[src/rtl/fetch_unit.sv]
// fetch_unit: owns the PC, fetches instruction words over req/ack and issues them to execute.
// Optional fetch watchdog is built when FETCH_UNIT_TIMEOUT_EN is defined.
module fetch_unit #(
    parameter int unsigned PC_W           = 8,
    parameter int unsigned RESET_PC       = 0,
    parameter int unsigned TIMEOUT_CYCLES = 255
) (
    input  logic            clk,
    input  logic            rst_n,
    input  logic            start,
    output logic            imem_req,
    output logic [PC_W-1:0] imem_addr,
    input  logic            imem_ack,
    input  logic [31:0]     imem_rdata,
    output logic [31:0]     instr,
    output logic [7:0]      opcode,
    output logic            instr_valid,
    input  logic            exec_ready,
    input  logic            jmp,
    input  logic            jmp_if,
    input  logic            halt,
    input  logic            cond_flag,
    output logic [PC_W-1:0] pc,
    output logic            halted,
    output logic            fault,
    output logic [15:0]     retired
);
    localparam int unsigned RET_W = 16;

    typedef enum logic [1:0] {
        IDLE   = 2'd0,
        FETCH  = 2'd1,
        ISSUE  = 2'd2,
        HALTED = 2'd3
    } state_t;

    state_t          state;
    logic            timeout_c;
    logic            take_branch_c;
    logic [PC_W-1:0] branch_target_c;

    assign opcode          = instr[31:24];
    assign imem_addr       = pc;
    // jmp wins over jmp_if; halt is resolved ahead of both in the FSM
    assign take_branch_c   = jmp | (jmp_if & cond_flag);
    assign branch_target_c = instr[PC_W-1:0];

`ifdef FETCH_UNIT_TIMEOUT_EN
    localparam int unsigned TO_W = $clog2(TIMEOUT_CYCLES + 1);

    logic [TO_W-1:0] to_cnt;

    // Counts ack-less FETCH cycles; cleared whenever we are outside FETCH
    always_ff @(posedge clk or negedge rst_n) begin
        if (!rst_n) begin
            to_cnt <= '0;
        end else if (state != FETCH) begin
            to_cnt <= '0;
        end else if (!imem_ack) begin
            to_cnt <= to_cnt + TO_W'(1);
        end
    end

    // An ack in the limit cycle takes precedence over the timeout
    assign timeout_c = (state == FETCH) && !imem_ack &&
                       (to_cnt == TO_W'(TIMEOUT_CYCLES - 1));
`else
    assign timeout_c = 1'b0;
`endif

    always_ff @(posedge clk or negedge rst_n) begin
        if (!rst_n) begin
            state       <= IDLE;
            pc          <= PC_W'(RESET_PC);
            imem_req    <= 1'b0;
            instr       <= '0;
            instr_valid <= 1'b0;
            halted      <= 1'b0;
            fault       <= 1'b0;
            retired     <= '0;
        end else begin
            case (state)
                IDLE: begin
                    if (start) begin
                        state    <= FETCH;
                        imem_req <= 1'b1;
                    end
                end
                FETCH: begin
                    if (imem_ack) begin
                        state       <= ISSUE;
                        imem_req    <= 1'b0;
                        instr       <= imem_rdata;
                        instr_valid <= 1'b1;
                    end else if (timeout_c) begin
                        state    <= HALTED;
                        imem_req <= 1'b0;
                        halted   <= 1'b1;
                        fault    <= 1'b1;
                    end
                end
                ISSUE: begin
                    if (exec_ready) begin
                        instr_valid <= 1'b0;
                        retired     <= retired + RET_W'(1);
                        if (halt) begin
                            state  <= HALTED;
                            halted <= 1'b1;
                        end else begin
                            state    <= FETCH;
                            imem_req <= 1'b1;
                            pc       <= take_branch_c ? branch_target_c : pc + PC_W'(1);
                        end
                    end
                end
                HALTED: begin
                    // Restart keeps the retired count
                    if (start) begin
                        state    <= FETCH;
                        imem_req <= 1'b1;
                        pc       <= PC_W'(RESET_PC);
                        halted   <= 1'b0;
                        fault    <= 1'b0;
                    end
                end
                default: state <= IDLE;
            endcase
        end
    end

endmodule
[config.mk]
export PLATFORM = asap7
export DESIGN_NAME = fetch_unit
export DESIGN_NICKNAME = d
export VERILOG_FILES = /design/src/rtl/fetch_unit.sv
export SDC_FILE = /design/constraint.sdc
export NUM_CORES = 1
export LEC_CHECK = 0
export ABC_AREA = 1
export BUFFER_PORTS_ARGS = -buffer_cell BUFx4_ASAP7_75t_R
export CAP_MARGIN = 20
export CORE_ASPECT_RATIO = 2
export CORE_UTILIZATION = 57
export CORNER = BC
export CTS_CLUSTER_DIAMETER = 25
export CTS_CLUSTER_SIZE = 24
export DETAILED_ROUTE_END_ITERATION = 6
export GPL_TIMING_DRIVEN = 1
export PLACE_DENSITY = 0.95
export SYNTH_ARGS = -nofsm -noshare
export SYNTH_HDL_FRONTEND = slang
export SYNTH_SLANG_ARGS = --single-unit
[constraint.sdc]
# times in ps, capacitances in fF
create_clock -name clk -period 380 [get_ports clk]
set_input_delay 114 -clock clk [delete_from_list [all_inputs] [get_ports clk]]
set_output_delay 114 -clock clk [all_outputs]
set_load 5 [all_outputs]
; Word level (Yosys, flattened, before mapping)
; Index checks and enable logic that the tools add are counted.
[classes]
n_addsub = 2
n_eq_ne = 9
mux = 22
bitwise = 2
n_reduce_logical = 11
[ops]
columns = operator, count
row1 = 2-to-1 mux 8 bit, 4
row2 = "adder 16 x 1 -> 16 bit, second input constant", 1
row3 = case mux 8 bit (2 select lines), 1
row4 = AND reduction 4 bit, 3
row5 = "inequality test 2 bit, second input constant", 5
row6 = 2-to-1 mux 1 bit, 9
row7 = "adder 8 x 1 -> 8 bit, second input constant", 1
row8 = 2-to-1 mux 2 bit, 4
row9 = case mux 2 bit (3 select lines), 1
row10 = AND reduction 3 bit, 2
row11 = "== test 2 bit, second input constant", 2
row12 = case mux 1 bit (2 select lines), 2
row13 = AND reduction 2 bit, 2
row14 = nonzero test 2 bit, 2
row15 = case mux 1 bit (3 select lines), 1
row16 = "== test 2 x 1 -> 1 bit, second input constant", 1
row17 = logical NOT 2 bit, 1
row18 = "inequality test 2 x 1 -> 1 bit, second input constant", 1
row19 = OR reduction 2 bit, 1
row20 = bitwise AND 1 bit, 1
row21 = OR 1 bit, 1
[word_totals]
regBits = 61
inputBits = 41
out_inout_bits = 76
wordCells = 53

; Logic depth before layout (Yosys ltp)
; Gate-level depths: netlist of the first run.
[logic_depth]
depth_word = 6
depth_mapped = 7
depth_no_buf = 7

; Least setup slack after synthesis of the first run
; OpenSTA, ideal clock, no wires.
[synth_timing]
kind = input -> register
startpoint = in start
endpoint = reg pc[0] (netlist: imem_addr[0])
setup_ps = 16.5
arrival_time_ps = 217.5
t_required_ps = 363.5
path_slack_ps = 146.0
cell_stages = 5
path_buffers = 0
cell_sequence = INVx1 -> OR3x2 -> AOI21x1 -> NAND2x2 -> OAI22x1
[synth_via]
elab_chain_cells = 2
[synth_lines]
columns = element, line_no
row1 = "start, declared", 10  ; input logic start,
row2 = inequality test 2 bit (no line), --
row3 = AND reduction 4 bit (no line), --
row4 = "end signal, assigned", 74  ; pc <= PC_W'(RESET_PC);
row5 = "end signal, assigned", 112  ; pc <= take_branch_c ? branch_target_c : pc + PC_W'(1);
row6 = "end signal, assigned", 121  ; pc <= PC_W'(RESET_PC);
row7 = "end, declared", 23  ; output logic [PC_W-1:0] pc,
; No other way between the ends.
; A chain may end at the register's enable or synchronous reset.

; Worst setup path after layout of the first run
[layout_timing]
startpoint = reg pc[2] (netlist: imem_addr[2])
endpoint = out imem_addr[2]
[layout_rtl]
columns = element, line_no
row1 = "end, declared", 12  ; output logic [PC_W-1:0] imem_addr,
; No word-level cell between the ends.

==> impl_metrics.sql, run 1 <==
INSERT INTO impl_metrics (metric_group, metric, value, unit) VALUES
('route', 'wl_per_cell', '1.515', 'um'),
('layout', 'layout-drive-gt1-share', '31.11', '%'),
('route', 'drt_drc_violations_left', '0', ''),
('sta', 'min_period_over_period', '67.83', '%'),
('logic_synthesis', 'synth_top_cell_by_area', 'DFFASRHQNx1', ''),
('logic_synthesis', 'synthMostInstantiatedCell', 'INVx1', ''),
('place', 'gpl.final_weighted_congestion', '0.5244', ''),
('floorplan', 'initial_core_util', '58.14', '%'),
('sta', 'hold-worst-slack', '37.93', 'ps'),
('route', 'drt_pass1_iterations', '2', ''),
('worst_setup_path', 'start_to_end_type_of_the_worst_setup_path', 'flip-flop to output port', ''),
('outcome', 'run_status', 'complete, no violations', ''),
('sta', 'max_slew_margin', '43.32', '%'),
('logic_synthesis', 'synth_sequential_area_ratio', '47.36', '%'),
('clock_network', 'number_of_buffers_added_for_setup_after_cts', '0', ''),
('worst_setup_path', 'crit_arrival', '144', 'ps'),
('sta', 'setup_viol', '0', ''),
('worst_setup_path', 'setup.worst_path.start_class', 'flip-flop', ''),
('grt', 'grt_pass1_vias', '3442', ''),
('place', 'detailed_place_hpwl', '745.6', 'um'),
('clock_network', 'worstSkewPairLatency', '45', 'ps'),
('layout', 'antennaDiodeCount', '0', ''),
('place', 'numPortBuffers', '115', ''),
('floorplan', 'die_w', '8.544', 'um'),
('power', 'leakage', '33.83', 'nW'),
('layout', 'instances_no_fill', '620', ''),
('worst_setup_path', 'worstReg2RegStart', 'state[1]', ''),
('clock_network', 'clkSlewWorstSetupHoldPaths', '15', 'ps'),
('clock_network', 'cts.sinks', '61', ''),
('floorplan', 'core', '83.98', 'um2'),
('sta', 'setup-tns-final', '0', 'ps'),
('worst_setup_path', 'worstSetupStartpoint', 'imem_addr[2]', ''),
('layout', 'area_occupied_by_multi_input_gates', '19.84', 'um2'),
('worst_setup_path', 'cpLargestDelayFamily', 'flip-flops', ''),
('worst_setup_path', 'cpPeakStageDelay', '51', 'ps'),
('floorplan', 'top_level_ports', '117', ''),
('layout', 'area.growth.synth_to_final', '34.73', '%'),
('worst_setup_path', 'reg2reg_setup_slack', '145', 'ps'),
('worst_setup_path', 'worst_ep_required_time', '266', 'ps'),
('sta', 'clock.fmax', '3880', 'MHz'),
('clock_network', 'ctsResizeCount', '0', ''),
('layout', 'fillerInstances', '406', ''),
('layout', 'finish.utilization', '78.33', '%'),
('clock_network', 'cts_tree', 'done', ''),
('worst_setup_path', 'cp.buffers_inverters', '2', ''),
('worst_setup_path', 'cp-end-kind', 'output port', ''),
('power', 'cellPowerDensity', '22370', 'nW/um2'),
('route', 'vias_per_std_cell', '5.695', ''),
('logic_synthesis', 'postSynth.asyncResetShare', '100.0', '%'),
('layout', 'final_nets', '560', ''),
('logic_synthesis', 'synth-warning-count', '1', ''),
('worst_setup_path', 'worst_setup_path_endpoint', 'imem_addr[2]', ''),
('worst_setup_path', 'regToRegEndpoint', 'instr[24]', ''),
('route', 'totalWireLength', '939', 'um'),
('route', 'drt_iter0_markers', '60', ''),
('worst_setup_path', 'depth_of_the_worst_register_to_register_path', '4', ''),
('route', 'dr_total_vias', '3531', ''),
('worst_setup_path', 'cp_cell_sequence', 'INVx1 -> BUFx4', ''),
('run', 'maxCapViolations', '0', ''),
('logic_synthesis', 'synthTopCellsByCount', 'INVx1 (76), DFFASRHQNx1 (61), AO21x1 (43)', ''),
('route', 'antenna_left', '0', ''),
('grt', 'grt_max_degree', '62', ''),
('floorplan', 'die_height', '15.09', 'um'),
('logic_synthesis', 'netlist.area_leader.share', '47.36', '%'),
('logic_synthesis', 'dominant_cells_by_area_after_synthesis', 'DFFASRHQNx1 (47%), AO21x1 (7.7%), AND3x1 (7.2%)', ''),
('layout', 'finalInstanceArea', '65.79', 'um2'),
('floorplan', 'design.die.area', '128.9', 'um2'),
('grt', 'grt_usage', '9.578', '%'),
('logic_synthesis', 'yosys_register_bits', '61', ''),
('sta', 'grt_setup_unrepaired', 'no', ''),
('logic_synthesis', 'synthesis.instances', '361', '');
[registers in the layout, summed over array words and instances, names as in the netlist]
| name | cells |
|---|---|
| instr | 32 |
| retired | 16 |
| imem_addr | 8 |
| state | 2 |
| halted | 1 |
| imem_req | 1 |
| instr_valid | 1 |
[layout make-up]
class | count | area share, %
tap | 96 | 4.255
timing repair buffer | 116 | 17.97
sequential | 61 | 35.15
clock inverter | 2 | 0.2216
tie | 62 | 4.122
multi-input combinational | 191 | 30.16
clock buffer | 14 | 2.748
inverter | 78 | 5.363
[logic make-up (layout without fill, tap and decap cells)]
family          Yosys count  after routing  synth area share, %
simple gates            103            103                20.54
buf+inv                 107            210                11.82
compound gates           73             73                15.17
xor+xnor                 15             15                4.927
flops                    61             61                47.36
other cells               2             62               0.1792
[cell usage in the layout, fill, tap and decap left out, types with 6 or more instances in the layout]
master,instances
BUFx4,124
INVx1,76
DFFASRHQNx1,61
TIEHIx1,61
AO21x1,43
AND3x1,40
NOR2x1,22
NAND2x1,21
XOR2x2,14
OAI21x1,11
AOI21x1,9
NAND3x1,8
AND2x2,6
[report_power, final]
part / leakage (nW) / internal [mW] / switching [mW] / total, mW
logic: 25.2 / 0.358 / 0.482 / 0.840
registers: 7.04 / 0.361 / 0.0636 / 0.425
clock network: 1.59 / 0.121 / 0.0861 / 0.207
[worst min path at each step]
| stage | cells past startpoint | to | slack (ps) | start |
|---|---|---|---|---|
| 4_1_cts | 1 | halted | 38 | halted |
| 5_1_grt | 1 | halted | 39 | halted |
| 6_report | 1 | halted | 38 | halted |
| 3_3_place_gp | 1 | halted | 37 | halted |
| 2_1_floorplan | 1 | halted | 36 | halted |
| 3_5_place_dp | 1 | halted | 38 | halted |
[metal layers]
layer  share of wire [%]  up-vias  track usage, %  wire length [um]
M4                    16       63           6.808               148
M5                   4.6        0           3.367                43
M3                    50      255           18.67               470
M7                     0        -               0                 0
M6                     0        0               0                 0
M2                    29     1851           18.74               276
M1                     -     1362               -                 -
[metrics by stage]
step	setup WS [ps]	power, mW
floorplan	146.0	1.042
global placement	102.1	1.262
global route	116.9	1.519
finish	122.2	1.472
CTS	122.1	1.479
detailed placement	99.46	1.273
Note: power is estimated with default switching activity, not from simulation.
==> run 2, diff against run 1 <==
- ABC_AREA: 1 -> 0
- CORE_UTILIZATION: 57 -> 52
- PLACE_DENSITY: 0.95 -> 0.9
- clock period: 380 -> 240 ps (I/O delays scaled with it)
==> run 2 against run 1 <==
Compared with the run above: final cell count decreased by 5.6%; via count decreased by 8.2%; hold slack improved by 1.4 ps; non-clock buffer count increased by 7; area after synthesis decreased by 8.2%; clock power increased by 49%; total power increased by 50%; setup slack got worse by 99 ps; combinational power increased by 45%; core utilization decreased by 4.8 points; first-iteration DRC count decreased by 23%; largest cell class unchanged; highest routed layer unchanged.
==> impl_metrics.sql, run 2 <==
INSERT INTO impl_metrics (metric_group, metric, value, unit) VALUES
('logic_synthesis', 'synth-warning-count', '1', ''),
('power', 'cellPowerDensity', '35490', 'nW/um2'),
('worst_setup_path', 'start_to_end_type_of_the_worst_setup_path', 'flip-flop to output port', ''),
('route', 'drt_pass1_iterations', '3', ''),
('layout', 'area.growth.synth_to_final', '38.82', '%'),
('logic_synthesis', 'synth_sequential_area_ratio', '51.56', '%'),
('sta', 'final_critical_path_setup_slack', '23.21', 'ps'),
('clock_network', 'clkSlewWorstSetupHoldPaths', '16', 'ps'),
('sta', 'grt_setup_unrepaired', 'no', ''),
('sta', 'max_slew_margin', '64.39', '%'),
('logic_synthesis', 'postSynth.asyncResetShare', '100.0', '%'),
('hold_path', 'hp-class', 'flip-flop to flip-flop', ''),
('route', 'antenna_left', '0', ''),
('logic_synthesis', 'synthMostInstantiatedCell', 'INVx1', ''),
('worst_setup_path', 'cp-end-kind', 'output port', ''),
('grt', 'grt_usage', '9.127', '%'),
('route', 'vias_per_std_cell', '5.540', ''),
('grt', 'wire_length_of_the_first_global_routing_pass', '1516', 'um'),
('sta', 'setup-tns-final', '0', 'ps'),
('floorplan', 'placement_rows', '48', ''),
('sta', 'setup_viol', '0', ''),
('sta', 'worst_pin_slew', '114.0', 'ps'),
('route', 'totalWireLength', '916', 'um'),
('floorplan', 'die_w', '8.566', 'um'),
('grt', 'gr_ovfl_total', '0', ''),
('power', 'ir_drop', '7208', 'uV'),
('logic_synthesis', 'synth.lib_cells_used.distinct', '29', ''),
('logic_synthesis', 'synth_top_cell_by_area', 'DFFASRHQNx1', ''),
('layout', 'layout_commonest_cell', 'BUFx4', ''),
('floorplan', 'design.die.area', '129.6', 'um2'),
('worst_setup_path', 'critical_path.max_fanout', '5', ''),
('power', 'leakage', '31.69', 'nW'),
('logic_synthesis', 'synthTopCellsByCount', 'INVx1 (64), DFFASRHQNx1 (61), AO21x1 (43)', ''),
('logic_synthesis', 'synthesis.area_per_instance', '0.1397', 'um2'),
('clock_network', 'number_of_buffers_added_for_setup_after_cts', '0', ''),
('logic_synthesis', 'netlist.area_leader.share', '51.56', '%'),
('route', 'drt_iter0_markers', '46', ''),
('worst_setup_path', 'setup.worst_path.start_class', 'flip-flop', ''),
('outcome', 'run_status', 'complete, no violations', ''),
('clock_network', 'max-clock-path-buffers', '2', ''),
('place', 'detailed_place_hpwl', '732.4', 'um'),
('floorplan', 'top_level_ports', '117', ''),
('route', 'wl_per_cell', '1.566', 'um'),
('clock_network', 'worstSkewPairLatency', '45', 'ps'),
('place', 'numPortBuffers', '115', ''),
('clock_network', 'clock_tree.root_cell', 'BUFx4', ''),
('logic_synthesis', 'synthesis.instances', '321', ''),
('clock_network', 'cts_tree', 'done', ''),
('sta', 'report.final.slew_viol_count', '0', ''),
('sta', 'min_period_over_period', '90.33', '%'),
('floorplan', 'initial_core_util', '52.96', '%'),
('clock_network', 'h-tree-depth', '3', ''),
('floorplan', 'die_height', '15.13', 'um'),
('clock_network', 'cts.sinks', '61', ''),
('clock_network', 'ctsResizeCount', '0', ''),
('logic_synthesis', 'dominant_cells_by_area_after_synthesis', 'DFFASRHQNx1 (52%), AO21x1 (8.4%), NOR2x1 (7.4%)', ''),
('layout', 'layout_common_cells', 'BUFx4 (124), INVx1 (64), DFFASRHQNx1 (61), TIEHIx1 (61), AO21x1 (43)', ''),
('layout', 'antennaDiodeCount', '0', ''),
('logic_synthesis', 'yosys_register_bits', '61', ''),
('clock_network', 'cts_hold_repair.buffers', '0', ''),
('sta', 'finalHoldViolCount', '0', ''),
('worst_setup_path', 'crit_arrival', '145', 'ps'),
('run', 'maxCapViolations', '0', ''),
('sta', 'min_period', '216.8', 'ps'),
('clock_network', 'cts-buffers-inserted', '9', ''),
('worst_setup_path', 'worst_ep_required_time', '168', 'ps'),
('layout', 'fillerInstances', '432', ''),
('route', 'drt_drc_violations_left', '0', ''),
('layout', 'largest_reg_flops', '32', ''),
('sta', 'fin_worst_skew', '3.084', 'ps'),
('grt', 'grt_max_degree', '62', ''),
('layout', 'regMostFlops', 'instr', ''),
('sta', 'clock.fmax', '4613', 'MHz'),
('place', 'dpl_worst_slack', '8.339', 'ps'),
('logic_synthesis', 'synth_ff_type', 'DFFASRHQNx1', ''),
('grt', 'grt_pass1_vias', '3353', ''),
('layout', 'final_nets', '526', ''),
('layout', 'layout-drive-gt1-share', '36.40', '%'),
('place', 'gpl.final_weighted_congestion', '0.5595', ''),
('logic_synthesis', 'synth_area', '44.85', 'um2'),
('floorplan', 'core', '84.68', 'um2'),
('route', 'dr_total_vias', '3241', '');
==> run 2: area by class of cell <==
class / instances / area [um2] / area share, %
Sequential cell: 61 / 23.12 / 37.14
Tap cell: 96 / 2.799 / 4.496
Multi-Input combinational cell: 164 / 16.55 / 26.58
Clock buffer: 15 / 1.779 / 2.857
Inverter: 64 / 2.799 / 4.496
Timing Repair Buffer: 123 / 12.50 / 20.07
Tie cell: 62 / 2.712 / 4.356
==> run 2: worst max-delay path, cell delays in order, from the launching register on <==
cell,delay (ps)
DFFASRHQNx1,45
BUFx3,20
INVx1,10
BUFx4,23
==> run 2: path summary, 6_finish.rpt <==
kind | slack, ps | cells after the start | end | start
worst min register to register | 39 | 1 | imem_addr[7] | imem_addr[7]
max in group asynchronous | 167 | 1 | imem_addr[4] | rst_n
min in group asynchronous | 43 | 1 | instr[16] | rst_n
worst max register to register | 38 | 5 | retired[12] | retired[1]
worst min-delay path | 39 | 1 | imem_addr[7] | imem_addr[7]
worst max-delay path | 23 | 3 | pc[1] | imem_addr[1]
==> run 2: cell families after synthesis <==
kind of cell	synth area share [%]
AOI/OAI and AO/OA	14.99
xor gates and xnor gates	5.072
buffers and inverters	11.38
DFF	51.56
other	0.1951
and+or+nand+nor	16.81
==> run 2: stage by stage <==
stage / hold slack [ps] / area, um2 / power [mW] / cells / utilization (%)
3_3_place_gp: 38.71 / 60.48 / 1.901 / 570 / 71.42
5_1_grt: 40.99 / 62.26 / 2.279 / 585 / 73.52
6_report: 39.36 / 62.26 / 2.210 / 585 / 73.52
3_5_place_dp: 38.77 / 60.48 / 1.915 / 570 / 71.42
2_1_floorplan: 37.32 / 47.47 / 1.541 / 381 / -
4_1_cts: 39.38 / 62.26 / 2.221 / 585 / 73.52
==> run 2: routing by layer <==
| layer | GRT usage (%) | up-vias | wire (um) |
|---|---|---|---|
| M6 | 0 | 0 | 0 |
| M4 | 3.110 | 77 | 75 |
| M7 | 0 | - | 0 |
| M1 | - | 1246 | - |
| M2 | 15.71 | 1707 | 273 |
| M3 | 19.86 | 211 | 493 |
| M5 | 5.989 | 0 | 73 |
==> run 2: power by group <==
group / internal [mW] / leakage (nW) / total (mW) / switching [mW]
registers: 0.557 / 6.86 / 0.684 / 0.126
clock network: 0.179 / 1.42 / 0.308 / 0.129
logic: 0.556 / 23.4 / 1.22 / 0.662
==> run 3, diff against run 2 <==
- ABC_AREA: 0 -> 1
- CORE_UTILIZATION: 52 -> 53
==> run 3 against run 2 <==
Compared with the run above: core utilization grew 0.65 points; final area grew 6.4%; wire length grew 18%; final cell count grew 7.2%; die area grew 5.6%; critical path depth shrank 1.
==> impl_metrics.sql, run 3 (synthesis gave the netlist of run 1 again) <==
INSERT INTO impl_metrics (metric_group, metric, value, unit) VALUES
('outcome', 'run_status', 'complete, no violations', ''),
('clock_network', 'cts-buffers-inserted', '9', ''),
('sta', 'min_period_over_period', '89.75', '%'),
('layout', 'antennaDiodeCount', '0', ''),
('clock_network', 'number_of_buffers_added_for_setup_after_cts', '0', ''),
('layout', 'final_nets', '566', ''),
('sta', 'max_slew_margin', '54.94', '%'),
('sta', 'min_period', '215.4', 'ps'),
('worst_setup_path', 'cpLargestDelayFamily', 'flip-flops', ''),
('run', 'maxCapViolations', '0', ''),
('grt', 'grt_pass1_vias', '3684', ''),
('worst_setup_path', 'crit_arrival', '143', 'ps'),
('floorplan', 'initial_core_util', '54.68', '%'),
('grt', 'grt_usage', '10.15', '%'),
('place', 'numPortBuffers', '115', ''),
('sta', 'setup-tns-final', '0', 'ps'),
('worst_setup_path', 'worst_ep_required_time', '168', 'ps'),
('sta', 'setup_viol', '0', ''),
('clock_network', 'h-tree-depth', '3', ''),
('route', 'totalWireLength', '1082', 'um'),
('clock_network', 'clock_tree.root_cell', 'BUFx4', ''),
('sta', 'finalHoldViolCount', '0', ''),
('layout', 'regMostFlops', 'instr', ''),
('power', 'leakage', '34.16', 'nW'),
('layout', 'finalInstanceArea', '66.24', 'um2'),
('worst_setup_path', 'worst-path-stages', '2', ''),
('sta', 'report.final.slew_viol_count', '0', ''),
('power', 'ir_drop', '6624', 'uV'),
('worst_setup_path', 'depth_of_the_worst_register_to_register_path', '4', ''),
('clock_network', 'clkSlewWorstSetupHoldPaths', '15', 'ps'),
('worst_setup_path', 'cp-end-kind', 'output port', ''),
('route', 'drt_iter0_markers', '106', ''),
('floorplan', 'design.die.area', '136.8', 'um2'),
('hold_path', 'hp-class', 'primary input to async pin', ''),
('route', 'wl_per_cell', '1.726', 'um'),
('sta', 'fin_worst_skew', '2.477', 'ps'),
('layout', 'area.growth.synth_to_final', '35.65', '%'),
('layout', 'layout-drive-gt1-share', '31.76', '%'),
('route', 'drt_drc_violations_left', '0', ''),
('worst_setup_path', 'start_to_end_type_of_the_worst_setup_path', 'flip-flop to output port', ''),
('worst_setup_path', 'critical-path-slowest-cell', 'DFFASRHQNx1', ''),
('floorplan', 'die_height', '15.57', 'um'),
('clock_network', 'ctsResizeCount', '0', ''),
('layout', 'layout_commonest_cell', 'BUFx4', ''),
('clock_network', 'max-clock-path-buffers', '2', ''),
('worst_setup_path', 'cpPeakStageDelay', '52', 'ps'),
('sta', 'clock.fmax', '4643', 'MHz'),
('sta', 'grt_setup_unrepaired', 'no', ''),
('grt', 'wire_length_of_the_first_global_routing_pass', '1741', 'um'),
('route', 'drt_pass1_iterations', '3', ''),
('floorplan', 'die_w', '8.787', 'um'),
('sta', 'worst_pin_slew', '144.2', 'ps'),
('route', 'vias_per_std_cell', '5.842', ''),
('layout', 'layout_common_cells', 'BUFx4 (124), INVx1 (76), DFFASRHQNx1 (61), TIEHIx1 (61), AO21x1 (43)', ''),
('clock_network', 'cts_hold_repair.buffers', '0', ''),
('clock_network', 'cts_tree', 'done', ''),
('floorplan', 'placement_rows', '49', ''),
('floorplan', 'top_level_ports', '117', ''),
('worst_setup_path', 'setup.worst_path.start_class', 'flip-flop', ''),
('grt', 'gr_ovfl_total', '0', ''),
('grt', 'grt_max_degree', '62', ''),
('worst_setup_path', 'cp.buffers_inverters', '2', ''),
('place', 'detailed_place_hpwl', '870.8', 'um'),
('place', 'gpl.final_weighted_congestion', '0.5626', ''),
('place', 'placedInstanceArea', '64.41', 'um2'),
('power', 'cellPowerDensity', '35350', 'nW/um2'),
('route', 'antenna_left', '0', ''),
('worst_setup_path', 'cp_cell_sequence', 'INVx1 -> BUFx4', ''),
('worst_setup_path', 'critical_path.max_fanout', '4', ''),
('floorplan', 'core', '89.30', 'um2'),
('clock_network', 'worstSkewPairLatency', '45', 'ps'),
('route', 'dr_total_vias', '3663', ''),
('clock_network', 'cts.sinks', '61', ''),
('layout', 'largest_reg_flops', '32', '');
[run 3: changes by cell type in the layout (fill, tap and decap cells not counted), moves of 5 or more]
| cell | previous run | this run |
|---|---|---|
| NOR2x1 | 38 | 22 |
| OA21x2 | 11 | 4 |
| NAND3x1 | 0 | 8 |
| AND3x1 | 3 | 40 |
| OR3x1 | 10 | 0 |
| NAND2x1 | 4 | 21 |
| INVx1 | 64 | 76 |
| XNOR2x2 | 12 | 1 |
| XOR2x2 | 0 | 14 |
| AOI21x1 | 4 | 9 |
| OR4x1 | 7 | 0 |
[run 3: report_power, final]
part           internal [mW]  switching [mW]  leakage (nW)
sequential             0.572           0.104          7.04
combinational          0.576           0.777          25.7
clock                  0.183           0.129          1.46
total                   1.33            1.01          34.2
[run 3: worst paths after layout]
kind                                end    startpoint  slack, ps
max                               pc[2]  imem_addr[2]         25
min                         retired[11]         rst_n         36
max reg2reg                 retired[15]      state[0]         38
min reg2reg                      halted        halted         38
max in group asynchronous  imem_addr[1]         rst_n        161
min in group clk                 halted        halted         38
[run 3: through the flow]
stage	utilization, %	setup slack, ps	power, mW	std cells	hold slack (ps)
finish	74.17	24.61	2.342	627	35.61
global route	74.17	19.35	2.412	627	38.59
CTS	74.17	24.18	2.350	627	37.89
detailed placement	72.13	31.84	2.040	612	37.62
global placement	72.13	34.88	2.022	612	37.54
floorplan	-	47.96	1.650	421	36.18
[run 3: routing by layer]
layer	vias to the layer above	GRT usage, %	wire length, um
M3	240	23.41	607
M6	0	0	0
M5	0	5.738	84
M1	1373	-	-
M7	-	0	0
M2	1959	16.55	303
M4	91	3.443	86
[run 3: layout make-up]
class	count	area [um2]
clock buffers	15	1.823
fillers	458	23.07
inverters	78	3.528
multi-input cells	191	19.84
flip-flops and latches	61	23.12
well taps	98	2.858
tie cells	62	2.712
repair buffers	122	12.35
